===== src/rtl/mux_sel_pkg.sv =====
// Shared types and constants for the mux_sel_pipe selector and its skid buffer.
package mux_sel_pkg;

  typedef enum logic [1:0] {
    EMPTY = 2'd0,
    ONE   = 2'd1,
    TWO   = 2'd2
  } buf_state_e;

  localparam int unsigned ERR_CNT_W = 16;

  // Smallest selector width that can encode every input plus the constant code.
  function automatic int unsigned min_sel_w(input int unsigned n_inputs);
    return $clog2(n_inputs + 1);
  endfunction

endpackage


===== src/rtl/mux_skid_buf.sv =====
// Two-entry skid buffer with valid/ready on both sides; in_ready depends only on registered state.
module mux_skid_buf
  import mux_sel_pkg::*;
#(
  parameter int unsigned PW = 8
) (
  input  logic          clk,
  input  logic          reset_n,
  input  logic          in_valid,
  output logic          in_ready,
  input  logic [PW-1:0] in_data,
  output logic          out_valid,
  input  logic          out_ready,
  output logic [PW-1:0] out_data
);

  buf_state_e    state_q, state_d;
  logic          in_ready_q, out_valid_q;
  logic          in_ready_d, out_valid_d;
  logic [PW-1:0] out_q, skid_q;
  logic          acc, emt;
  logic          load_out_in, load_out_skid, load_skid;

  assign acc       = in_valid && in_ready_q;
  assign emt       = out_valid_q && out_ready;
  assign in_ready  = in_ready_q;
  assign out_valid = out_valid_q;
  assign out_data  = out_q;

  // State and handshake flags.
  always_ff @(posedge clk or negedge reset_n) begin
    if (!reset_n) begin
      state_q     <= EMPTY;
      in_ready_q  <= 1'b1;
      out_valid_q <= 1'b0;
    end else begin
      state_q     <= state_d;
      in_ready_q  <= in_ready_d;
      out_valid_q <= out_valid_d;
    end
  end

  // Next-state.
  always_comb begin
    state_d = state_q;
    unique case (state_q)
      EMPTY: if (acc) state_d = ONE;
      ONE: begin
        if (acc && !emt)      state_d = TWO;
        else if (!acc && emt) state_d = EMPTY;
      end
      TWO:     if (emt) state_d = ONE;
      default: state_d = EMPTY;
    endcase
  end

  // Load controls and next handshake flags.
  always_comb begin
    load_out_in   = 1'b0;
    load_out_skid = 1'b0;
    load_skid     = 1'b0;
    unique case (state_q)
      EMPTY: load_out_in = acc;
      ONE: begin
        load_out_in = acc && emt;
        load_skid   = acc && !emt;
      end
      TWO:     load_out_skid = emt;
      default: ;
    endcase
    in_ready_d  = (state_d != TWO);
    out_valid_d = (state_d != EMPTY);
  end

  // Payload registers; output holds while stalled.
  always_ff @(posedge clk or negedge reset_n) begin
    if (!reset_n) begin
      out_q  <= '0;
      skid_q <= '0;
    end else begin
      if (load_out_in)        out_q <= in_data;
      else if (load_out_skid) out_q <= skid_q;
      if (load_skid)          skid_q <= in_data;
    end
  end

endmodule


===== src/rtl/mux_sel_pipe.sv =====
// Registered N:1 datapath selector with constant code, range flagging and skid-buffered output.
// Optional saturating error counter when MUX_SEL_ERR_CNT_EN is defined.
module mux_sel_pipe
  import mux_sel_pkg::*;
#(
  parameter int unsigned           WIDTH     = 32,
  parameter int unsigned           N_INPUTS  = 7,
  parameter int unsigned           SEL_W     = 3,
  parameter logic [WIDTH-1:0]      CONST_VAL = WIDTH'(227)
) (
  input  logic                      clk,
  input  logic                      reset_n,
  input  logic                      in_valid,
  output logic                      in_ready,
  input  logic [SEL_W-1:0]          selector,
  input  logic [N_INPUTS*WIDTH-1:0] data_in,
  output logic                      out_valid,
  input  logic                      out_ready,
  output logic [WIDTH-1:0]          data_out,
  output logic [SEL_W-1:0]          out_sel,
`ifdef MUX_SEL_ERR_CNT_EN
  input  logic                      err_clr,
  output logic [ERR_CNT_W-1:0]      err_count,
`endif
  output logic                      sel_err
);

  localparam int unsigned PW = 1 + SEL_W + WIDTH;

  generate
    if (SEL_W < min_sel_w(N_INPUTS)) begin : g_bad_sel_w
      $error("mux_sel_pipe: SEL_W too small for N_INPUTS");
    end
    if (N_INPUTS < 2 || N_INPUTS > 15) begin : g_bad_n
      $error("mux_sel_pipe: N_INPUTS must be 2..15");
    end
  endgenerate

  logic [WIDTH-1:0] sel_data_c;
  logic             sel_err_c;
  logic [PW-1:0]    payload_in, payload_out;

  // Source selection; codes above the constant code fall back to input 0.
  always_comb begin
    sel_data_c = data_in[WIDTH-1:0];
    sel_err_c  = 1'b0;
    if (selector == SEL_W'(N_INPUTS)) begin
      sel_data_c = CONST_VAL;
    end else if (selector > SEL_W'(N_INPUTS)) begin
      sel_err_c = 1'b1;
    end else begin
      for (int k = 0; k < int'(N_INPUTS); k++) begin
        if (selector == SEL_W'(k)) sel_data_c = data_in[k*WIDTH +: WIDTH];
      end
    end
  end

  assign payload_in = {sel_err_c, selector, sel_data_c};

  mux_skid_buf #(.PW(PW)) u_skid (
    .clk      (clk),
    .reset_n  (reset_n),
    .in_valid (in_valid),
    .in_ready (in_ready),
    .in_data  (payload_in),
    .out_valid(out_valid),
    .out_ready(out_ready),
    .out_data (payload_out)
  );

  assign {sel_err, out_sel, data_out} = payload_out;

`ifdef MUX_SEL_ERR_CNT_EN
  logic [ERR_CNT_W-1:0] err_cnt_q;

  // Saturating count of out-of-range accepts; clear wins.
  always_ff @(posedge clk or negedge reset_n) begin
    if (!reset_n) begin
      err_cnt_q <= '0;
    end else if (err_clr) begin
      err_cnt_q <= '0;
    end else if (in_valid && in_ready && sel_err_c && (err_cnt_q != '1)) begin
      err_cnt_q <= err_cnt_q + ERR_CNT_W'(1);
    end
  end

  assign err_count = err_cnt_q;
`endif

endmodule


===== config.mk =====
export PLATFORM = asap7
export DESIGN_NAME = mux_sel_pipe
export DESIGN_NICKNAME = d
export VERILOG_FILES = /design/src/rtl/mux_sel_pkg.sv /design/src/rtl/mux_skid_buf.sv /design/src/rtl/mux_sel_pipe.sv
export SDC_FILE = /design/constraint.sdc
export NUM_CORES = 1
export LEC_CHECK = 0
export ABC_CLOCK_PERIOD_IN_PS = 530
export BUFFER_PORTS_ARGS = -buffer_cell BUFx2_ASAP7_75t_R
export CORE_UTILIZATION = 33
export CORNER = TC
export CTS_CLUSTER_DIAMETER = 10
export DETAILED_ROUTE_END_ITERATION = 16
export SETUP_SLACK_MARGIN = 30.0
export SKIP_LAST_GASP = 1
export SLEW_MARGIN = 40
export SYNTH_ARGS = -nofsm -noshare
export SYNTH_HDL_FRONTEND = slang
export SYNTH_HIERARCHICAL = 1
export SYNTH_MINIMUM_KEEP_SIZE = 0
export SYNTH_SLANG_ARGS = --single-unit

===== constraint.sdc =====
# times in ps, capacitances in fF
create_clock -name clk -period 530 [get_ports clk]
set_clock_uncertainty 5 [all_clocks]
set_input_delay 26.5 -clock clk [delete_from_list [all_inputs] [get_ports clk]]
set_output_delay 26.5 -clock clk [all_outputs]
set_load 1 [all_outputs]

===== asap7_excerpts/config.mk =====
# Some lines of asap7/config.mk
# The design's config.mk overrides what is set with ?=.
export DONT_USE_CELLS          = *x1p*_ASAP7* *xp*_ASAP7*
export DONT_USE_CELLS          += SDF* ICG*
export IO_PLACER_H             ?= M4
export IO_PLACER_V             ?= M5
export MIN_ROUTING_LAYER       ?= M2
export MIN_CLK_ROUTING_LAYER   ?= M4
export MAX_ROUTING_LAYER       ?= M7

===== asap7_excerpts/tech.lef =====
# Some lines of asap7/lef/asap7_tech_1x_201209.lef
LAYER M2
  TYPE ROUTING ;
  DIRECTION HORIZONTAL ;
  WIDTH 0.018 ;
  PITCH 0.045 0.036 ;
END M2
LAYER M3
  TYPE ROUTING ;
  DIRECTION VERTICAL ;
  PITCH 0.036 ;
  WIDTH 0.018 ;
END M3
LAYER M4
  TYPE ROUTING ;
  DIRECTION HORIZONTAL ;
  PITCH 0.048 ;
  WIDTH 0.024 ;
END M4
LAYER M5
  TYPE ROUTING ;
  DIRECTION VERTICAL ;
  PITCH 0.048 ;
  WIDTH 0.024 ;
END M5
LAYER M6
  TYPE ROUTING ;
  DIRECTION HORIZONTAL ;
  PITCH 0.064 ;
  WIDTH 0.032 ;
END M6
LAYER M7
  TYPE ROUTING ;
  DIRECTION VERTICAL ;
  PITCH 0.064 ;
  WIDTH 0.032 ;
  TYPE ROUTING ;
  DIRECTION VERTICAL ;
END M7
# Some lines of asap7/lef/asap7sc7p5t_28_R_1x_220121a.lef
SITE asap7sc7p5t
  CLASS CORE ;
  SIZE 0.054 BY 0.270 ;
END asap7sc7p5t

===== asap7_excerpts/setRC.tcl =====
# Some lines of asap7/setRC.tcl
# kohm/um and fF/um, for estimates until the routed wires are extracted.
set_layer_rc -layer M2 -resistance 4.62311E-02 -capacitance 1.84542E-01
set_layer_rc -layer M3 -resistance 3.63251E-02 -capacitance 1.53955E-01
set_layer_rc -layer M4 -resistance 2.03083E-02 -capacitance 1.89434E-01
set_layer_rc -layer M5 -resistance 1.93005E-02 -capacitance 1.71593E-01
set_layer_rc -layer M6 -resistance 1.18619E-02 -capacitance 1.76146E-01
set_layer_rc -layer M7 -resistance 1.25311E-02 -capacitance 1.47030E-01
set_wire_rc -signal -resistance 3.23151E-02 -capacitance 1.73323E-01
set_wire_rc -clock -resistance 5.13971E-02 -capacitance 1.44549E-01

===== asap7_excerpts/cells.lib =====
/* Parts of the Liberty data used for synthesis and timing (excerpt, values as in the source).
   Cells: for some kinds of gate, the type with the most total area after synthesis (run 1). It also
   covers part of the worst setup path after synthesis (run 1). Delay tables are given for some arcs
   of that path, cut to the rows and columns near its slews and loads. Of an arc's conditions, only
   those that set its delay on the path are kept. The other tables are samples, cut to their first
   index points. All files have the units and conditions of the first. Other cells, attributes and
   tables are omitted. */
/* asap7/lib/NLDM/asap7sc7p5t_AO_RVT_TT_nldm_211120.lib.gz */
library (asap7sc7p5t_AO_RVT_TT_nldm_211120) {
  delay_model : table_lookup;
  capacitive_load_unit (1,ff);
  leakage_power_unit : "1pW";
  time_unit : "1ps";
  voltage_unit : "1V";
  input_threshold_pct_fall : 50;
  input_threshold_pct_rise : 50;
  nom_temperature : 25;
  nom_voltage : 0.7;
  output_threshold_pct_fall : 50;
  output_threshold_pct_rise : 50;
  slew_lower_threshold_pct_fall : 10;
  slew_lower_threshold_pct_rise : 10;
  slew_upper_threshold_pct_fall : 90;
  slew_upper_threshold_pct_rise : 90;
  operating_conditions (PVT_0P7V_25C) {
    process : 1;
    temperature : 25;
    voltage : 0.7;
  }
  lu_table_template (delay_template_7x7_x1) {
    variable_1 : input_net_transition;
    variable_2 : total_output_net_capacitance;
  }
  cell (AO21x1_ASAP7_75t_R) {
    area : 0.08748;
    leakage_power () {
      value : 121.333;
    }
    pin (Y) {
      direction : output;
      function : "(A1 * A2) + (B)";
    }
    pin (A1) {
      direction : input;
      capacitance : 0.556025;
    }
    pin (A2) {
      direction : input;
      capacitance : 0.57002;
    }
    pin (B) {
      direction : input;
      capacitance : 0.570737;
    }
  }
  cell (AO21x2_ASAP7_75t_R) {
    area : 0.10206;
    pin (Y) {
      direction : output;
      function : "(A1 * A2) + (B)";
      timing () {
        related_pin : "B";
        timing_sense : positive_unate;
        timing_type : combinational;
        when : "(!A1 * A2)";
        cell_rise (delay_template_7x7_x1) {
          index_1 ("20, 40");
          index_2 ("1.44, 2.88");
          values ( \
            "20.6927, 23.9607", \
            "25.7721, 29.0122" \
          );
        }
      }
    }
    pin (A1) {
      direction : input;
      capacitance : 0.556339;
    }
    pin (A2) {
      direction : input;
      capacitance : 0.5718;
    }
    pin (B) {
      direction : input;
      capacitance : 0.572446;
    }
  }
  cell (AOI221x1_ASAP7_75t_R) {
    area : 0.20412;
    pin (Y) {
      direction : output;
      function : "(!A1 * !B1 * !C) + (!A1 * !B2 * !C) + (!A2 * !B1 * !C) + (!A2 * !B2 * !C)";
      timing () {
        related_pin : "B1";
        timing_sense : negative_unate;
        timing_type : combinational;
        when : "(A1 * !A2 * B2 * !C)";
        cell_rise (delay_template_7x7_x1) {
          index_1 ("10, 20");
          index_2 ("0.72, 1.44");
          values ( \
            "14.4422, 18.7248", \
            "16.8971, 21.2242" \
          );
        }
      }
    }
    pin (A1) {
      direction : input;
      capacitance : 0.882277;
    }
    pin (A2) {
      direction : input;
      capacitance : 0.835462;
    }
    pin (B1) {
      direction : input;
      capacitance : 0.88196;
    }
    pin (B2) {
      direction : input;
      capacitance : 0.841105;
    }
    pin (C) {
      direction : input;
      capacitance : 0.869254;
    }
  }
}
/* asap7/lib/NLDM/asap7sc7p5t_INVBUF_RVT_TT_nldm_220122.lib.gz */
library (asap7sc7p5t_INVBUF_RVT_TT_nldm_211120) {
  lu_table_template (delay_template_7x7_x1) {
    variable_1 : input_net_transition;
    variable_2 : total_output_net_capacitance;
  }
  cell (BUFx12f_ASAP7_75t_R) {
    area : 0.26244;
    leakage_power () {
      value : 818.545;
    }
    pin (Y) {
      direction : output;
      function : "A";
    }
    pin (A) {
      direction : input;
      capacitance : 2.34288;
    }
  }
  cell (BUFx6f_ASAP7_75t_R) {
    area : 0.1458;
    pin (Y) {
      direction : output;
      function : "A";
      timing () {
        related_pin : "A";
        timing_sense : positive_unate;
        timing_type : combinational;
        cell_fall (delay_template_7x7_x1) {
          index_1 ("10, 20");
          index_2 ("5.76, 11.52");
          values ( \
            "19.9362, 23.7036", \
            "23.4789, 27.2467" \
          );
        }
      }
    }
    pin (A) {
      direction : input;
      capacitance : 1.20287;
    }
  }
  cell (INVx1_ASAP7_75t_R) {
    area : 0.04374;
    pin (Y) {
      direction : output;
      function : "!A";
      timing () {
        related_pin : "A";
        timing_sense : negative_unate;
        timing_type : combinational;
        cell_fall (delay_template_7x7_x1) {
          index_1 ("20, 40, 80");
          index_2 ("0.72, 1.44, 2.88");
          values ( \
            "10.1061, 13.3743, 18.4017", \
            "13.269, 17.8226, 24.5832", \
            "17.3575, 23.7179, 33.1966" \
          );
        }
      }
    }
    pin (A) {
      direction : input;
      capacitance : 0.619928;
    }
  }
}
/* asap7/lib/NLDM/asap7sc7p5t_OA_RVT_TT_nldm_211120.lib.gz */
library (asap7sc7p5t_OA_RVT_TT_nldm_211120) {
  cell (OA21x2_ASAP7_75t_R) {
    area : 0.10206;
    leakage_power () {
      value : 177.822;
    }
    pin (Y) {
      direction : output;
      function : "(A1 * B) + (A2 * B)";
    }
    pin (A1) {
      direction : input;
      capacitance : 0.554684;
    }
    pin (A2) {
      direction : input;
      capacitance : 0.584891;
    }
    pin (B) {
      direction : input;
      capacitance : 0.572654;
    }
  }
}
/* asap7/lib/NLDM/asap7sc7p5t_SEQ_RVT_TT_nldm_220123.lib */
library (asap7sc7p5t_SEQ_RVT_TT_nldm_220123) {
  lu_table_template (delay_template_7x7) {
    variable_1 : input_net_transition;
    variable_2 : total_output_net_capacitance;
  }
  power_lut_template (passive_power_template_7x1) {
    variable_1 : input_transition_time;
  }
  cell (DFFASRHQNx1_ASAP7_75t_R) {
    area : 0.37908;
    leakage_power () {
      value : 288.555;
    }
    pin (QN) {
      direction : output;
      function : "IQN";
      timing () {
        related_pin : "CLK";
        timing_sense : non_unate;
        timing_type : rising_edge;
        cell_rise (delay_template_7x7) {
          index_1 ("5, 10");
          index_2 ("2.88, 5.76");
          values ( \
            "65.0016, 79.1087", \
            "66.7304, 80.8384" \
          );
        }
      }
    }
    pin (CLK) {
      direction : input;
      capacitance : 0.462899;
      internal_power () {
        when : "(!D * !RESETN * !SETN * !QN)";
        rise_power (passive_power_template_7x1) {
          index_1 ("5, 10, 20");
          values ( \
            "0.267014, 0.264108, 0.259228" \
          );
        }
      }
    }
    pin (D) {
      direction : input;
      capacitance : 0.561679;
    }
    pin (RESETN) {
      direction : input;
      capacitance : 0.73979;
    }
    pin (SETN) {
      direction : input;
      capacitance : 1.07945;
    }
    ff (IQN,IQNN) {
      clear : "!SETN";
      clocked_on : "CLK";
      next_state : "!D";
      preset : "!RESETN";
    }
  }
}
/* asap7/lib/NLDM/asap7sc7p5t_SIMPLE_RVT_TT_nldm_211120.lib.gz */
library (asap7sc7p5t_SIMPLE_RVT_TT_nldm_211120) {
  lu_table_template (delay_template_7x7_x1) {
    variable_1 : input_net_transition;
    variable_2 : total_output_net_capacitance;
  }
  cell (AND5x1_ASAP7_75t_R) {
    area : 0.11664;
    leakage_power () {
      value : 82.2591;
    }
    pin (Y) {
      direction : output;
      function : "(A * B * C * D * E)";
    }
    pin (A) {
      direction : input;
      capacitance : 0.515454;
    }
    pin (B) {
      direction : input;
      capacitance : 0.467662;
    }
    pin (C) {
      direction : input;
      capacitance : 0.466734;
    }
    pin (D) {
      direction : input;
      capacitance : 0.468173;
    }
    pin (E) {
      direction : input;
      capacitance : 0.505024;
    }
  }
  cell (OR4x1_ASAP7_75t_R) {
    area : 0.10206;
    pin (Y) {
      direction : output;
      function : "(A) + (B) + (C) + (D)";
      timing () {
        related_pin : "B";
        timing_sense : positive_unate;
        timing_type : combinational;
        cell_fall (delay_template_7x7_x1) {
          index_1 ("10, 20");
          index_2 ("0.72, 1.44");
          values ( \
            "35.3552, 39.434", \
            "37.5363, 41.6042" \
          );
        }
      }
    }
    pin (A) {
      direction : input;
      capacitance : 0.596175;
    }
    pin (B) {
      direction : input;
      capacitance : 0.551855;
    }
    pin (C) {
      direction : input;
      capacitance : 0.547777;
    }
    pin (D) {
      direction : input;
      capacitance : 0.567232;
    }
  }
}

After elaboration in Yosys (flattened, before gate mapping). Cells that the tools add are included.

Register bits after elaboration: 75. Input port bits: 231. Output and inout port bits: 38.

Equal/unequal tests: 10. Multiplexer cells: 17. Reduce and logical (&&, ||, !) cells: 10.

Operators by type and width (count): 32-bit 2-to-1 mux (7); 36-bit 2-to-1 mux (2); 3-bit equality test, second input constant (4); 2-bit 2-to-1 mux (4); 3-bit by 2-bit equality test with 1-bit output, second input constant (2); 2-bit case mux with 3 select lines (1); 1-bit logical AND (5); 2-bit nonzero test (2); 3-bit by 1-bit equality test with 1-bit output, second input constant (1); 2-bit by 1-bit equality test with 1-bit output, second input constant (1); 2-bit equality test, second input constant (1); 1-bit logical NOT (2); 2-bit logical NOT (1); 1-bit 2-to-1 mux (2); 2-bit != test, second input constant (1); 1-bit case mux with 2 select lines (1).

Depth between registers and ports, before layout. Gate-level depths: netlist (run 1).

Depth after elaboration: 9. Depth in mapped cells: 7. Mapped depth without buffers: 5.

By module. The synthesis (run 1) kept the hierarchy.

Modules (own cells, without submodules): mux_skid_buf (instances 1, cells an instance 361, area an instance 61.775 µm²); mux_sel_pipe (instances 1, cells an instance 248, area an instance 27.294 µm²).

Worst setup path before layout (run 1). No wires, ideal clock.

Kind: reg-to-reg. From: register u_skid.state_q[0]. To: register u_skid.out_q[0] (netlist: u_skid/out_data[0]). Library setup time: 18.8 ps. Arrival time: 202.0 ps. Required time: 506.2 ps. Setup slack: 304.2 ps. Stages on the path, launching flop included: 7. Buffers on the path: 2. Cells stage by stage: DFFASRHQNx1 INVx1 OR4x1 BUFx6f BUFx6f AOI221x1 AO21x2.

Longest elaborated chain between the ends: 3. Elaborated cells on any way between the ends: 7.

RTL lines: start, declared (line mux_skid_buf.sv:17) `buf_state_e state_q, state_d;`; start signal, assigned (line mux_skid_buf.sv:37) `state_q <= state_d;`; 2-bit by 1-bit equality test with 1-bit output (tied with other cells) (line mux_skid_buf.sv:62) `unique case (state_q)`; 1-bit case mux with 2 select lines / 1-bit 2-to-1 mux (equally long branches) (line mux_skid_buf.sv:62); 36-bit 2-to-1 mux / 2-bit nonzero test (equally long branches); end signal, assigned (line mux_skid_buf.sv:81) `if (load_out_in) out_q <= in_data;`; end signal, assigned (line mux_skid_buf.sv:82) `else if (load_out_skid) out_q <= skid_q;`; end, declared (line mux_skid_buf.sv:20) `logic [PW-1:0] out_q, skid_q;`.

Several ways; a longest one is shown, not always the timed one. A chain may end at the register's enable or synchronous reset.

Final worst setup path (run 1).
From: register u_skid.out_valid_q (netlist: u_skid/out_valid). To: register u_skid.out_q[2] (netlist: u_skid/out_data[2]).

Longest elaborated chain between the ends: 4. Elaborated cells on any way between the ends: 6.

RTL lines: start, declared (line mux_skid_buf.sv:18) `logic in_ready_q, out_valid_q;`; start signal, assigned (line mux_skid_buf.sv:39) `out_valid_q <= out_valid_d;`; 1-bit logical AND (*) (line mux_skid_buf.sv:25) `assign emt = out_valid_q && out_ready;`; 1-bit logical AND (line mux_skid_buf.sv:65) `load_out_in = acc && emt;`; 1-bit case mux with 2 select lines (line mux_skid_buf.sv:62); 36-bit 2-to-1 mux / 2-bit nonzero test (equally long branches).

Every way passes the cells marked *; elsewhere a longest branch is shown, timed or not.

The excerpt's cells in the synthesized netlist (run 1).
Instances and area: DFFASRHQNx1 (count 76, total area 28.810 µm²); AO21x1 (count 84, total area 7.348 µm²); AOI221x1 (count 36, total area 7.348 µm²); AO21x2 (count 57, total area 5.817 µm²); OA21x2 (count 45, total area 4.593 µm²); AND5x1 (count 36, total area 4.199 µm²); BUFx12f (count 13, total area 3.412 µm²); BUFx6f (count 18, total area 2.624 µm²); INVx1 (count 40, total area 1.750 µm²); OR4x1 (count 1, total area 0.102 µm²); types not in the excerpt (23) (count 203, total area 23.066 µm²); total (count 609, total area 89.069 µm²).

Slew, load and delay along the worst setup path after synthesis (run 1). No wires, ideal clock.

Kind: reg-to-reg. Launch clock arrival: 0.0 ps.

Arc by arc: DFFASRHQNx1 (pins CLK -> QN, transitions rise -> rise, input slew 0.0 ps, fanout 4, load capacitance 2.92 fF, arc delay 63.5 ps, arrival at the output 63.5 ps); INVx1 (pins A -> Y, transitions rise -> fall, input slew 39.7 ps, fanout 2, load capacitance 1.12 fF, arc delay 15.7 ps, arrival at the output 79.2 ps); OR4x1 (pins B -> Y, transitions fall -> fall, input slew 17.1 ps, fanout 1, load capacitance 1.20 fF, arc delay 39.6 ps, arrival at the output 118.8 ps); BUFx6f (pins A -> Y, transitions fall -> fall, input slew 17.9 ps, fanout 9, load capacitance 10.04 fF, arc delay 25.5 ps, arrival at the output 144.3 ps); BUFx6f (pins A -> Y, transitions fall -> fall, input slew 16.1 ps, fanout 10, load capacitance 8.82 fF, arc delay 24.1 ps, arrival at the output 168.5 ps); AOI221x1 (pins B1 -> Y, transitions fall -> rise, input slew 14.8 ps, fanout 1, load capacitance 0.57 fF, arc delay 14.7 ps, arrival at the output 183.1 ps); AO21x2 (pins B -> Y, transitions rise -> rise, input slew 20.6 ps, fanout 1, load capacitance 0.56 fF, arc delay 18.8 ps, arrival at the output 202.0 ps).

Arrival time: 202.0 ps. Required time: 506.2 ps. Setup slack: 304.2 ps.

==> results of run 1 <==
tightest hold or removal path, delay by kind of cell:
kind     cells  cell delay, ps
buf+inv      3              75
cell usage after synthesis (2+ instances only):
cell type     n
AND2x2        9
AND2x4        3
AND5x1       36
AO21x1       84
AO21x2       57
AO221x1      27
AOI21x1      36
AOI221x1     36
BUFx12f      13
BUFx2        24
BUFx3        12
BUFx4f        4
BUFx6f       18
DFFASRHQNx1  76
INVx1        40
INVx2         2
INVx4         2
NAND2x1       5
OA211x2      32
OA21x2       45
OA22x2       27
OR3x1        10
how the worst max path moves through the flow:
stage / end / slack (ps) / cells past startpoint
after floorplan: u_skid/out_data[0] / 304 / 6
after global placement: u_skid/out_data[2] / 195 / 5
after detailed placement: u_skid/out_data[1] / 194 / 5
after CTS: u_skid/out_data[34] / 192 / 5
after global routing: u_skid/out_data[1] / 174 / 5
final: u_skid/out_data[2] / 183 / 5
per-layer routing:
layer / track usage / up-vias / share of wire
M2: 0.210 / 4192 / 0.38
M3: 0.162 / 624 / 0.43
M4: 0.0475 / 145 / 0.13
M5: 0.0396 / 0 / 0.064
M6: 0 / 0 / 0
M7: 0 / - / 0
M1: - / 2874 / -
sequential cells by signal, summed over array words and instances, names as in the netlist:
register,count
u_skid/out_data,36
u_skid/skid_q,36
u_skid/state_q,2
u_skid/in_ready,1
u_skid/out_valid,1
kinds of logic after synthesis:
group	after synthesis
compound gates	345
buf+inv	118
flops	76
other cells	2
simple gates	68
layout make-up:
type                       count  area, um2
clock buffer                  13       1.55
clock inverter                 3      0.219
timing repair buffer         279       20.9
tap                          120       3.50
fill                        1406        156
multi-input combinational    413       48.5
sequential                    76       28.8
inverter                      46       2.26
tie                           78       3.41
layout by cell type (no fill, tap or decap):
master,synthesis,final
TIELOx1,1,2
BUFx8,0,2
INVx3,1,4
AND2x4,3,3
AO221x1,27,27
TIEHIx1,1,76
AO21x2,57,57
AOI221x1,36,36
BUFx3,12,7
OA211x2,32,32
AOI21x1,36,36
AO22x1,1,1
BUFx4,1,9
BUFx2,24,271
DFFASRHQNx1,76,76
AND4x1,1,1
AO21x1,84,84
NOR2x2,1,1
OR3x1,10,10
INVx8,1,1
OR4x1,1,1
BUFx16f,0,2
BUFx10,0,1
OA22x2,27,27
AND5x1,36,36
OR2x6,1,1
INVx4,2,2
OA21x2,45,45
AND3x4,1,1
NAND2x1,5,5
INVx2,2,2
INVx1,40,40
AND2x2,9,9
per-stage QoR:
| stage | power [W] | instances | cell area (um2) | hold slack, ps | utilization |
|---|---|---|---|---|---|
| final | 0.000989 | 1028 | 109 | 4.85 | 0.412 |
| after global routing | 0.00103 | 1028 | 109 | 2.21 | 0.412 |
| after CTS | 0.000994 | 1028 | 109 | 2.55 | 0.412 |
| after detailed placement | 0.000884 | 1009 | 107 | 52.1 | 0.404 |
| after global placement | 0.000869 | 1007 | 107 | 66.2 | 0.402 |
| after floorplan | 0.000826 | 685 | 92.4 | -5.17 | - |
where the power goes:
group	leakage [nW]	switching (W)	internal (W)	total [W]
Combinational	55.7	0.000260	0.000255	0.000516
Clock	2.16	0.0000591	0.0000550	0.000114
Sequential	13.1	0.0000674	0.000292	0.000359
what timing repair did:
action / 4_1_cts / 5_1_grt
hold buffers: 3 / 0
endpoints found under the hold margin: 47 / 0
setup buffers: 0 / 0
==> run metrics, run 1 <==
Inserted Diodes 0; Root Driver BUFx4; CTS Buf Count 9; RSZ-0062 raised after global routing no; main combinational cell family by area after synthesis compound AO/OA/AOI/OAI gates; outcome completed; pwr/cell area around 9100 nW/um2; worst path arrival time roughly 400 ps; largest net degree at the start of global routing 45; Worst Setup End Kind register; router iterations before antenna repair 4; crit share post-route 0.654; total number of vias 7835; syn_area_per_cell 0.146 um2; Hold/Removal Path Class in2async; Final HPWL DP 2.04 mm; Setup crit start u_skid/out_valid; clk buf depth 2; Final Max Slew Viols 0; routed wl M4 about 360 um; full die area 340 um2; die height around 18 um; Via density roughly 7.6; CP bufs+invs 2; Post-synth top flop DFFASRHQNx1; nets 1134; Synth-to-Final Area Change 22.6%; Async SR Flop Fraction 1.00; reg2reg setup slack 183 ps; setup TNS 0 ps; CP Class reg2reg; max_cap viols 0; layout cell share with drive strength beyond 1 0.525; wire length per cell 2.61 um; slowest stage cell, crit path AO21x2; Yosys reg bits 76; Rel. slew slack 0.470; Max IR drop VDD ~3.2 mV; global-route wire length before repair just over 4 mm; TritonCTS clock tree built; cell family with the largest share of critical-path delay compound AO/OA/AOI/OAI gates; Slew @ Worst Pin 170 ps; DP Worst Slack 194 ps; Reg clk slew, reported paths 22 ps; Sink Count 76; core area 265 um2; Post-Synthesis Cells 609; H-tree depth 3; YS warnings 33; simple-gate share of the synthesized area 0.0838; Top Ports 269; post-cts sizing count 0; sequential share of the synthesized area 0.323; dominant cell type by area after synthesis DFFASRHQNx1; M2 WL 1.01 mm; Synth top area share 0.323; drt drc 0; post-synthesis adder-cell area fraction 0; largest cells by area after synthesis DFFASRHQNx1, AO21x1, AOI221x1; worst flop-to-flop path startpoint u_skid/out_valid; r2r worst-path depth 5; setup ws final 183 ps; grt total ovfl 0; worst skew pair latency 63 ps; Compound-Gate Fraction of Synth Area 0.461; GRT Total Usage 0.0925; CP Cell Sequence INVx3, AO21x2, BUFx3, AOI221x1, AO21x2; initial DRC count 234; post-route minimum period ~350 ps; mapped cell area 89.1 um2; cell mode on critical path AO21x2; final setup fails 0; crit path max fanout 40; initial core utilization 0.336; PortBufs about 270; endpoints failing hold 0; routed wire length approximately 2.7 mm; post-synthesis xor/xnor area fraction 0; vias in the first global route 7365; Peak Freq 2890 MHz; post-route ant nets 0; LEAKAGE just over 70 nW; M3 wire length ~1.1 mm; data required time of the worst path 584 ps; cell row count 60; chip width ~18 um; r2r endpoint u_skid/out_data[2]; gpl congestion 0.607; crit path launch type register; Critical Path Max Stage Delay between 80 and 90 ps; Yosys cell types 33
(Power assumes the default switching activity.)
==> inputs of run 2 (changes only) <==
ABC_CLOCK_PERIOD_IN_PS = 350   (was 530)
clock period = 350 ps   (was 530 ps; I/O delays follow)
==> run 2 against run 1 <==
Effect of this change: clock power up 61%; register-to-register slack got worse by 120 ps; global-route usage up 0.41 points; die area unchanged; via count up 3.1%; flip-flop and latch count did not move; clock-buffer cell count did not move; wire length increased by 4.3%; non-clock buffer count up 9; critical path depth unchanged; fmax up 21%; worst setup slack got worse by 120 ps; critical path type unchanged.
==> run metrics, run 2 (synthesized netlist as in run 1, its figures left out) <==
outcome completed; post-route ant nets 0; worst flop-to-flop path startpoint u_skid/out_valid; Root Driver BUFx4; DP Worst Slack 68.6 ps; nets around 1100; router iterations before antenna repair 4; CP Class reg2reg; TritonCTS clock tree built; final setup fails 0; worst skew pair latency 62 ps; gpl congestion about 0.63; global-route wire length before repair 4.16 mm; Filler Cell Count 1409; r2r worst-path depth 5; wire length per cell 2.70 um; slowest stage cell, crit path DFFASRHQNx1; cell mode on critical path AO21x2; grt total ovfl 0; Hold/Removal Path Class in2async; vias in the first global route 7463; cell row count 60; RSZ-0062 raised after global routing no; layout cell share with drive strength beyond 1 0.529; Final Max Slew Viols 0; setup TNS 0 ps; pwr/cell area roughly 14000 nW/um2; Design Area, Final 110 um2; clk buf depth 2; Final HPWL DP 2.09 mm; GRT Total Usage 0.0966; Synth-to-Final Area Change 23.4%; largest net degree at the start of global routing 47; initial DRC count 189; M3 wire length about 1.2 mm; Sink Count 76; endpoints failing hold 0; post-route minimum period approximately 290 ps; area of the multi-input gates 48.5 um2; routed wire length 2.79 mm; full die area 340 um2; total number of vias 8080; Critical Path Max Stage Delay between 70 and 80 ps; post-CTS setup buffer count 0; initial core utilization 0.336; max_cap viols 0; Via density 7.80; worst path arrival time 340 ps; dpl cell area 108 um2; M2 WL 992 um; Reg clk slew, reported paths 23 ps; CP bufs+invs 2; Top Ports 269; Worst Setup End Kind register; CTS Buf Count 9; die height 18.4 um; commonest non-fill, non-tap cell in the layout BUFx2; crit path launch type register; routed wl M4 between 400 and 500 um; chip width ~18 um; Max IR drop VDD ~4.5 mV; cell family with the largest share of critical-path delay compound AO/OA/AOI/OAI gates; Inserted Diodes 0; data required time of the worst path between 400 and 500 ps; total power ~0.0015 W; Slew @ Worst Pin 166 ps; setup ws final ~63 ps; PortBufs roughly 270; reg2reg setup slack 63 ps; core area 265 um2; register area 28.8 um2; commonest non-fill, non-tap cells in the layout BUFx2, AO21x1, DFFASRHQNx1, TIEHIx1, AO21x2; Peak Freq 3490 MHz; drt drc 0; crit share post-route 0.820; CP Cell Sequence INVx3, AO21x2, BUFx6f, AOI221x1, AO21x2; r2r endpoint u_skid/out_data[33]; crit path max fanout 37; LEAKAGE between 70 and 80 nW; Hold WS 5.17 ps; H-tree depth 3; Rel. slew slack 0.483
-- run 2: worst max path at each step --
stage,startpoint,to,depth (start not counted)
floorplan,u_skid/state_q[0],u_skid/out_data[0],6
global placement,selector[0],u_skid/out_data[26],5
detailed placement,selector[0],u_skid/out_data[26],5
CTS,u_skid/out_valid,u_skid/out_data[28],5
global route,u_skid/out_valid,u_skid/out_data[33],5
finish,u_skid/out_valid,u_skid/out_data[33],5
-- run 2: tightest hold or removal path: stages --
cell   delay [ps]
BUFx2          13
BUFx2          16
BUFx2          16
BUFx2          20
BUFx2          21
-- run 2: timing repair --
action / in CTS / in global routing
hold endpoints to repair: 34 / 0
gates resized for setup: 0 / 0
hold buffers: 7 / 0
-- run 2: cell type report --
type / instances / share of cell area
timing repair buffer: 288 / 0.196
tap: 120 / 0.0318
inverter: 46 / 0.0206
clock buffer: 13 / 0.0158
clock inverter: 2 / 0.00133
multi-input combinational: 413 / 0.441
tie: 78 / 0.0310
sequential: 76 / 0.262
-- run 2: stage by stage --
stage | util | std cells
after floorplan | - | 685
after global placement | 0.406 | 1014
after detailed placement | 0.406 | 1014
after CTS | 0.415 | 1036
after global routing | 0.415 | 1036
final | 0.415 | 1036
-- run 2: power breakdown --
group          switching (W)  internal, W
Sequential         0.0000987     0.000441
Combinational       0.000410     0.000386
Clock              0.0000883    0.0000961
-- run 2: routing by layer --
layer	track usage	vias to the layer above	part of all wire
M6	0	0	0
M7	0	-	0
M4	0.0569	141	0.16
M1	-	2891	-
M5	0.0343	0	0.055
M3	0.172	745	0.43
M2	0.216	4303	0.36
==> inputs of run 3 (changes only) <==
ABC_CLOCK_PERIOD_IN_PS = 270   (was 350)
clock period = 270 ps   (was 350 ps; I/O delays follow)
==> run 3 against run 2 <==
Effect of this change: first-iteration DRC count up 22%; via count down 0.58%; sequential power grew 30%; largest power group unchanged.
==> run metrics, run 3 (synthesized netlist as in run 1, its figures left out) <==
outcome completed; Hold/Removal Path Class in2reg; post-route ant nets 0; Final HPWL DP 2.11 mm; gpl congestion 0.595; wire length per cell 2.69 um; nets 1158; PortBufs around 270; full die area 340 um2; pwr/cell area 17900 nW/um2; global-route wire length before repair between 4 and 5 mm; endpoints failing hold 0; grt total ovfl 0; commonest non-fill, non-tap cells in the layout BUFx2, AO21x1, DFFASRHQNx1, TIEHIx1, AO21x2; TritonCTS clock tree built; post-route minimum period between 200 and 250 ps; Synth-to-Final Area Change 25.8%; setup TNS 0 ps; Inserted Diodes 0; GRT Total Usage 0.0973; clk buf depth 2; die height between 15 and 20 um; total power 0.00200 W; Slew @ Worst Pin 127 ps; Filler Cell Count 1383; initial DRC count between 200 and 250; total number of vias 8033; Sink Count 76; Max IR drop VDD approximately 8 mV; Rel. slew slack 0.604; Via density 7.64; CTS Buf Count 9; final setup fails 0; Reg clk slew, reported paths 25 ps; crit path launch type register; Peak Freq between 4000 and 5000 MHz; worst path arrival time between 200 and 300 ps; Top Ports about 270; H-tree depth 3; crit share post-route 0.879; Worst Setup End Kind register; Root Driver BUFx4; worst skew pair latency between 60 and 70 ps; vias in the first global route 7522; layout cell share with drive strength beyond 1 0.538; chip width 18.4 um; CP Class reg2reg; Final Max Slew Viols 0; cell row count 60; LEAKAGE 75.4 nW; router iterations before antenna repair 4; drt drc 0; RSZ-0062 raised after global routing yes; core area 265 um2; max_cap viols 0; initial core utilization 0.336; routed wire length 2.83 mm; data required time of the worst path 324 ps; commonest non-fill, non-tap cell in the layout BUFx2; largest net degree at the start of global routing 44; crit path max fanout 38
==> run 3: path summary, 6_finish.rpt <==
kind                                    from  cells past startpoint  slack, ps                   to
setup / recovery           u_skid/state_q[1]                      5         33  u_skid/out_data[22]
hold / removal                  data_in[203]                      4          1    u_skid/skid_q[11]
setup reg to reg           u_skid/state_q[1]                      5         33  u_skid/out_data[22]
hold reg to reg             u_skid/skid_q[1]                      2         65     u_skid/skid_q[1]
max in group asynchronous            reset_n                      5        158      u_skid/in_ready
min in group asynchronous            reset_n                      5          5  u_skid/out_data[34]
==> run 3: final cells by class <==
class	instances	area [um2]	area share
Clock buffer	12	1.40	0.0125
Clock inverter	4	0.365	0.00325
Inverter	46	2.26	0.0202
Multi-Input combinational cell	413	48.6	0.434
Sequential cell	76	28.8	0.257
Tap cell	120	3.50	0.0312
Tie cell	78	3.41	0.0305
Timing Repair Buffer	303	23.7	0.212
==> run 3: metrics by stage <==
stage                     setup slack, ps  utilization  instances  hold WS [ps]  cell area [um2]
after global routing                 27.3        0.423       1052        0.0265              112
after CTS                            29.0        0.420       1050         0.191              111
final                                32.6        0.423       1052          1.27              112
after global placement               21.1        0.411       1027          33.8              109
after floorplan                      44.2            -        685         -18.2             92.4
after detailed placement             19.1        0.411       1027          33.9              109
==> run 3: worst max-delay path: stages, from the launching register on <==
cell	delay [ps]
DFFASRHQNx1	81
INVx2	20
BUFx12f	26
AND5x1	45
AOI221x1	15
AO21x2	30
==> run 3: layer usage <==
metal,part of all wire,up-vias,track usage,wire (um)
M7,0,-,0,0
M6,0,0,0,0
M1,-,2922,-,-
M2,0.37,4285,0.218,1030
M5,0.053,0,0.0352,149
M4,0.14,137,0.0532,410
M3,0.44,689,0.176,1240
==> run 3: where the power goes <==
group | leakage [nW] | switching [W] | internal (W)
registers | 13.1 | 0.000129 | 0.000572
clock network | 2.19 | 0.000125 | 0.000102
logic | 60.1 | 0.000538 | 0.000536
==> run 3: repair_timing <==
action | CTS | global route
hold buffers | 7 | 1
endpoints found under the setup margin | 31 | 47
setup buffers | 0 | 1
resized for setup | 8 | 13
endpoints found under the hold margin | 31 | 1
